===== config.mk =====
export PLATFORM = asap7
export DESIGN_NAME = path_recorder
export DESIGN_NICKNAME = d
export VERILOG_FILES = /design/src/rtl/path_recorder.sv
export SDC_FILE = /design/constraint.sdc
export NUM_CORES = 1
export LEC_CHECK = 0
export BUFFER_PORTS_ARGS = -buffer_cell BUFx2_ASAP7_75t_R
export CAP_MARGIN = 20
export CORE_MARGIN = 2.5
export CORE_UTILIZATION = 43
export CORNER = BC
export DETAILED_ROUTE_END_ITERATION = 16
export HOLD_SLACK_MARGIN = 12.0
export PLACE_DENSITY = 0.63
export SLEW_MARGIN = 20
export SYNTH_ARGS = -nofsm -noshare
export SYNTH_HDL_FRONTEND = slang
export SYNTH_SLANG_ARGS = --single-unit

===== constraint.sdc =====
# times in ps, capacitances in fF
create_clock -name clk -period 435 [get_ports clk]
set_input_delay 87 -clock clk [delete_from_list [all_inputs] [get_ports clk]]
set_output_delay 87 -clock clk [all_outputs]
set_load 1 [all_outputs]

===== src/rtl/path_recorder.sv =====
// Direction-stack recorder for the maze solver: push/pop while searching, replay the path on request.
// Optional PATH_COORD_EN adds pos_x/pos_y giving the cell reached after each replayed move.
module path_recorder #(
    parameter int DEPTH = 256,
    parameter int AW    = 8
) (
    input  logic          clk,
    input  logic          rst,
    input  logic          clear,
    input  logic          push,
    input  logic          pop,
    input  logic [1:0]    dir_in,
    input  logic          solve_done,
    input  logic          solve_fail,
    input  logic          run,
    output logic          out_valid,
    input  logic          out_ready,
    output logic [1:0]    dir_out,
    output logic          last,
    output logic [AW:0]   path_len,
    output logic          busy,
    output logic          overflow,
    output logic          underflow
`ifdef PATH_COORD_EN
    ,
    output logic [3:0]    pos_x,
    output logic [3:0]    pos_y
`endif
);

    typedef enum logic [1:0] {S_RECORD, S_READY, S_REPLAY, S_FAIL} state_t;

    localparam logic [AW:0]   SP_ONE   = (AW+1)'(1);
    localparam logic [AW:0]   SP_FULL  = (AW+1)'(DEPTH);
    localparam logic [AW-1:0] RD_ONE   = AW'(1);

    state_t        state;
    logic [1:0]    mem [DEPTH];
    logic [AW:0]   sp;
    logic [AW:0]   sp_next;
    logic [AW:0]   sp_m1;
    logic [AW-1:0] rd;
    logic [AW-1:0] wr_addr;
    logic          do_write;
    logic          ovf_set;
    logic          unf_set;
    logic          is_empty;
    logic          is_full;
    logic          last_hit;

    assign sp_m1    = sp - SP_ONE;
    assign is_empty = (sp == '0);
    assign is_full  = (sp == SP_FULL);
    assign last_hit = ({1'b0, rd} == sp_m1);

    // push+pop together overwrites the top entry; on an empty stack it degrades to a plain push
    always_comb begin
        sp_next  = sp;
        do_write = 1'b0;
        wr_addr  = sp[AW-1:0];
        ovf_set  = 1'b0;
        unf_set  = 1'b0;
        if (push && pop && !is_empty) begin
            do_write = 1'b1;
            wr_addr  = sp_m1[AW-1:0];
        end else if (push) begin
            if (is_full) begin
                ovf_set = 1'b1;
            end else begin
                do_write = 1'b1;
                sp_next  = sp + SP_ONE;
            end
        end else if (pop) begin
            if (is_empty) unf_set = 1'b1;
            else          sp_next = sp_m1;
        end
    end

    always_ff @(posedge clk) begin
        if (state == S_RECORD && !clear && do_write)
            mem[wr_addr] <= dir_in;
    end

    assign dir_out = out_valid ? mem[rd] : 2'd0;
    assign last    = out_valid & last_hit;

`ifdef PATH_COORD_EN
    logic [3:0] cur_x, cur_y, next_x, next_y;

    always_comb begin
        next_x = cur_x;
        next_y = cur_y;
        case (dir_out)
            2'd0:    next_y = cur_y - 4'd1;
            2'd1:    next_x = cur_x + 4'd1;
            2'd2:    next_y = cur_y + 4'd1;
            default: next_x = cur_x - 4'd1;
        endcase
    end

    assign pos_x = out_valid ? next_x : 4'd0;
    assign pos_y = out_valid ? next_y : 4'd0;
`endif

    always_ff @(posedge clk or negedge rst) begin
        if (!rst) begin
            state     <= S_RECORD;
            sp        <= '0;
            rd        <= '0;
            out_valid <= 1'b0;
            busy      <= 1'b0;
            path_len  <= '0;
            overflow  <= 1'b0;
            underflow <= 1'b0;
`ifdef PATH_COORD_EN
            cur_x     <= 4'd0;
            cur_y     <= 4'd0;
`endif
        end else if (clear) begin
            state     <= S_RECORD;
            sp        <= '0;
            rd        <= '0;
            out_valid <= 1'b0;
            busy      <= 1'b0;
            path_len  <= '0;
            overflow  <= 1'b0;
            underflow <= 1'b0;
`ifdef PATH_COORD_EN
            cur_x     <= 4'd0;
            cur_y     <= 4'd0;
`endif
        end else begin
            case (state)
                S_RECORD: begin
                    overflow  <= overflow | ovf_set;
                    underflow <= underflow | unf_set;
                    if (solve_fail) begin
                        state    <= S_FAIL;
                        sp       <= '0;
                        path_len <= '0;
                    end else begin
                        sp       <= sp_next;
                        path_len <= sp_next;
                        if (solve_done) state <= S_READY;
                    end
                end
                S_READY: begin
                    if (run && !is_empty) begin
                        state     <= S_REPLAY;
                        rd        <= '0;
                        out_valid <= 1'b1;
                        busy      <= 1'b1;
`ifdef PATH_COORD_EN
                        cur_x     <= 4'd0;
                        cur_y     <= 4'd0;
`endif
                    end
                end
                S_REPLAY: begin
                    if (out_valid && out_ready) begin
`ifdef PATH_COORD_EN
                        cur_x <= next_x;
                        cur_y <= next_y;
`endif
                        if (last_hit) begin
                            state     <= S_READY;
                            out_valid <= 1'b0;
                            busy      <= 1'b0;
                        end else begin
                            rd <= rd + RD_ONE;
                        end
                    end
                end
                default: ;
            endcase
        end
    end

endmodule


; Word-level counts from Yosys, hierarchy flattened
; Memory sizes are Yosys's and may differ from the RTL's.
; Cells that the tools add are included.
; Widths: inputs -> output; s select.
[word_totals]
ff_bits = 22
ramBits = 512
input_bits = 11
output_inout_bits = 16
elab_cells = 86
mem_count = 1
[memory_table]
columns = name, words, width, rd, rd_ports_with_merged_regs, wr, line
row1 = mem, 256, 2, 1, 0, 1, 38  ; logic [1:0] mem [DEPTH];
[op_classes]
add_sub_neg = 3
eq_ne = 13
mux = 43
n_bitwise = 3
n_reduce_logical = 17
[op_table]
columns = op, count
row1 = $mux 9, 8
row2 = $mux 8, 5
row3 = $mux 1, 20
row4 = $pmux 8 s2, 1
row5 = $ne 5x5->1 const B, 3
row6 = $mux 2, 7
row7 = $ne 3x3->1 const B, 4
row8 = $reduce_and 5->1, 2
row9 = $add 9x1->9 const B, 1
row10 = $eq 8x9->1, 1
row11 = $eq 9x9->1 const B, 1
row12 = $logic_not 9->1, 1
row13 = $sub 9x1->9 const B, 1
row14 = $add 8x1->8 const B, 1
row15 = $ne 4x4->1 const B, 2
row16 = $reduce_and 4->1, 2
row17 = $logic_and 1x1->1, 6
row18 = $pmux 2 s3, 1
row19 = $reduce_bool 4->1, 1
row20 = $reduce_bool 3->1, 1
row21 = $eq 2x1->1 const B, 1
row22 = $eq 2x2->1 const B, 1
row23 = $logic_not 1->1, 2
row24 = $logic_not 2->1, 1
row25 = other kinds (4), 5

; Longest topological paths before layout
[logic_depth]
ltp_word = 8
depth_mapped = 13

; Least setup slack after synthesis
; No wires, ideal clock.
[synth_timing]
path_type = reg2out
from = register rd[0]
to = output dir_out[1]
t_arrival_ps = 247.3
path_slack_ps = 100.7
stages_incl_launch_ff = 11
path_cell_list = DFFASRHQNx1 > BUFx2 > BUFx2 > BUFx2 > BUFx2 > OA211x2 > OA33x2 > AO21x1 > NAND2x1 > OA31x2 > AOI221x1
[synth_via]
elab_chain_len = 2
[synth_rtl]
columns = element, line
row1 = "start, declared", 42  ; logic [AW-1:0] rd;
row2 = "start signal, assigned", 170  ; rd <= rd + RD_ONE;
row3 = $mem_v2 256x2, -
row4 = $mux 2, 84  ; assign dir_out = out_valid ? mem[rd] : 2'd0;
row5 = "end, declared", 18  ; output logic [1:0] dir_out,
; No other way between the ends.

; Worst setup path after layout
[layout_timing]
from = register rd[0]
to = output dir_out[0]
; Same word-level chain as after synthesis.

==> results.py <==
metrics = {
    "status": {
        "status": "finished, violations left",
        "violations": "negative setup slack",
    },
    "drt": {
        "wl_mm": 11.0,
        "firstDrtPassIters": 6,
        "drtAntennaViolNets": 0,
        "wl_per_cell_um": 3.03,
        "dr.first_iter.drc_count": 829,
        "drc": 0,
        "vias_per_cell": 8.27,
        "via_count": 30109,
    },
    "worst_setup_path": {
        "critical_path_depth": 11,
        "criticalPathCategory": "register to output pin",
        "rrSetupSlack_ps": 80,
        "slowest_stage": "DFFASRHQNx1",
        "end_kind": "output pin",
        "max_stage_delay_ps": 43,
        "r2r_cells": 10,
        "cp-startpoint": "rd[0]$_DFFE_PN0P_",
        "r2r-start": "sp[6]$_DFFE_PN0P_",
        "timing.rr.end": "mem[36][0]$_DFFE_PP_",
        "cp.buffers_inverters": 4,
        "startpoint_type": "register",
        "cp.arrival_ps": 367,
        "worstPathMaxFanout": 14,
        "timing.critical_path.to": "dir_out[0]",
        "path_common_cell": "BUFx12f",
        "path_delay_family": "compound AO/OA/AOI/OAI gates",
        "path_cells": "BUFx6f -> BUFx12f -> BUFx12f -> NAND2x1 -> OA211x2 -> OR3x1 -> AO33x2 -> OR4x1 -> AND5x1 -> AO22x2 -> BUFx3",
        "worstPathRequired_ps": 348,
    },
    "clock_network": {
        "clockBufferDepth": 3,
        "clock_tree.root_cell": "BUFx8",
        "cts_inserted_buffers": 30,
        "h-tree-depth": 1,
        "cts_tree": "built",
        "clkTransAtPathRegs_ps": 18,
        "cts_num_sinks": 534,
        "insertion_delay_ps": 83,
    },
    "logic_synthesis": {
        "avgSynthCellArea_um2": 0.123,
        "synthesis.area_um2": 412,
        "synthSimpleGateAreaFrac": 0.272,
        "synth-xor-area-share": 0.00742,
        "synth_compound_gate_area_share": 0.256,
        "syn-instance-count": 3343,
        "synth_comb_area_leader": "simple AND/OR/NAND/NOR gates",
        "yosys_warnings": 1,
        "seq_area_frac_synth": 0.382,
        "synth-async-reset-ratio": 0.0412,
        "synth-adder-area-share": 0,
        "synth_ff_type": "DFFHQNx1",
        "ys_ff_latch": 534,
        "yosys.cell_types.count": 47,
    },
    "sta": {
        "maxClockFrequency_ghz": 2.20,
        "setup_ws_ps": -19.4,
        "holdWs_ps": 19.1,
        "hold_viol": 0,
        "rsz0062_at_grt": "yes",
        "period_share": 1.04,
        "slew_violations": 0,
        "setup_violations": 2,
        "fin_crit_ps": 454,
        "relSlewSlack": 0.228,
        "clock_skew_ps": 10.7,
        "tightest_slew_ps": 247,
    },
    "hold_path": {
        "hp-class": "input port to register",
    },
    "placed_design": {
        "place_inst": 3522,
        "dp_hpwl_mm": 6.88,
        "finalWeightedCongestion": 0.586,
        "port_buffers": 26,
    },
    "floorplanning": {
        "start_util": 0.438,
        "num_rows": 113,
        "io-pin-count": 27,
        "die_h_um": 36.0,
        "die-area_um2": 1290,
        "die_w_um": 36.0,
        "core_um2": 942,
    },
    "global_route": {
        "grt_max_degree": 107,
        "grt_pass1_vias": 25382,
        "overflow": 0,
        "grt_pass1_wl_mm": 15.7,
        "grt_usage": 0.0965,
    },
    "final_layout": {
        "antenna-diode-count": 0,
        "nets": 3347,
        "final_common_cell": "DFFHQNx1",
        "fillers": 4742,
        "instances_no_fill": 3642,
        "final_cell_mix": "512 x DFFHQNx1, 448 x AO21x1, 382 x NAND2x1",
        "multiInputGateArea_um2": 221,
        "area_growth_pct": 6.77,
        "final_layout_size_suffix_gt1_frac": 0.279,
        "regArea_um2": 158,
    },
    "pwr": {
        "p_int_uw": 3520,
        "power_density_nw_per_um2": 11400,
        "peakVddDrop_uv": 5890,
        "switching_power_uw": 1500,
        "p_leak_uw": 0.321,
        "p_clk_frac": 0.322,
        "swShare": 0.299,
        "power_frac_comb": 0.268,
        "pwr-share-seq": 0.411,
    },
    "run": {
        "cap_viol_max_count": 0,
    },
}
==> kinds of logic (layout without fill, tap and decap cells) <==
| group | count (synthesis) | after routing |
|---|---|---|
| xor gates and xnor gates | 19 | 19 |
| and+or+nand+nor | 1247 | 1247 |
| AOI/OAI and AO/OA | 999 | 999 |
| other | 1 | 22 |
| buffers and inverters | 543 | 538 |
| DFF | 534 | 534 |
==> stage by stage <==
stage | TNS (ps) | utilization | area [um2] | total power, uW | setup slack [ps]
finish | -28.5 | 0.467 | 440 | 5020 | -19.4
global route | -53.0 | 0.467 | 440 | 5110 | -26.9
detailed placement | 0 | 0.438 | 413 | 3340 | 43.0
global placement | 0 | 0.438 | 413 | 3330 | 43.8
floorplan | 0 | - | 413 | 3210 | 101
CTS | -21.8 | 0.466 | 439 | 5010 | -11.0
==> per-layer routing <==
metal / share of wire / wire length [um] / global-route usage
M5: 0.010 / 115 / 0.00804
M6: 0.00063 / 7 / 0
M2: 0.40 / 4390 / 0.241
M3: 0.47 / 5230 / 0.194
M7: 0 / 0 / 0
M4: 0.12 / 1290 / 0.0230
==> power groups by stage <==
| stage | sequential [uW] | combinational [uW] | clock (uW) |
|---|---|---|---|
| after floorplan | 2120 | 1090 | 0 |
| final | 2060 | 1340 | 1610 |
| after global routing | 2070 | 1380 | 1670 |
| after CTS | 2060 | 1330 | 1620 |
| after global placement | 2130 | 1200 | 0 |
| after detailed placement | 2130 | 1210 | 0 |
==> worst min-delay path by stage <==
stage	end	cells after the start	slack [ps]	from
floorplan	mem[154][1]$_DFFE_PP_	1	34	mem[154][1]$_DFFE_PP_
global placement	mem[154][1]$_DFFE_PP_	1	36	mem[154][1]$_DFFE_PP_
detailed placement	mem[154][1]$_DFFE_PP_	1	36	mem[154][1]$_DFFE_PP_
CTS	overflow$_DFFE_PN0P_	2	14	clear
global route	overflow$_DFFE_PN0P_	2	16	clear
finish	overflow$_DFFE_PN0P_	2	19	clear
==> cell type report <==
class / instances / share of cell area
well taps: 283 / 0.0187
flip-flops and latches: 534 / 0.358
clock inverters: 10 / 0.00341
multi-input cells: 2265 / 0.503
inverters: 283 / 0.0285
tie cells: 22 / 0.00219
clock buffers: 45 / 0.0300
repair buffers: 200 / 0.0566
==> flip-flops by register name, summed over array words and instances (netlist names) <==
register and flops:
underflow 1, mem 512, busy 1, sp 9
state 2, overflow 1, rd 8
==> cells in the mapped netlist (27+ instances only) <==
library cell	number	area, um2
AO21x2	49	5.00
DFFHQNx1	512	149
OA21x2	114	11.6
NOR2x1	315	27.6
OR2x2	27	2.36
OR3x1	118	10.3
AOI21x1	53	6.18
AND2x2	169	14.8
OA211x2	211	24.6
AND3x1	154	13.5
INVx1	283	12.4
BUFx2	204	14.9
AO21x1	449	39.3
NAND2x1	388	33.9
==> timing repair <==
| action | CTS | global route |
|---|---|---|
| pin swaps | 34 | 15 |
| gates cloned | 29 | 2 |
| setup buffers | 25 | 11 |
| endpoints found under the setup margin | 2 | 2 |
| endpoints found under the hold margin | 11 | 0 |
| gates resized for setup | 133 | 8 |
| hold buffers | 1 | 0 |
(Power assumes the default switching activity.)
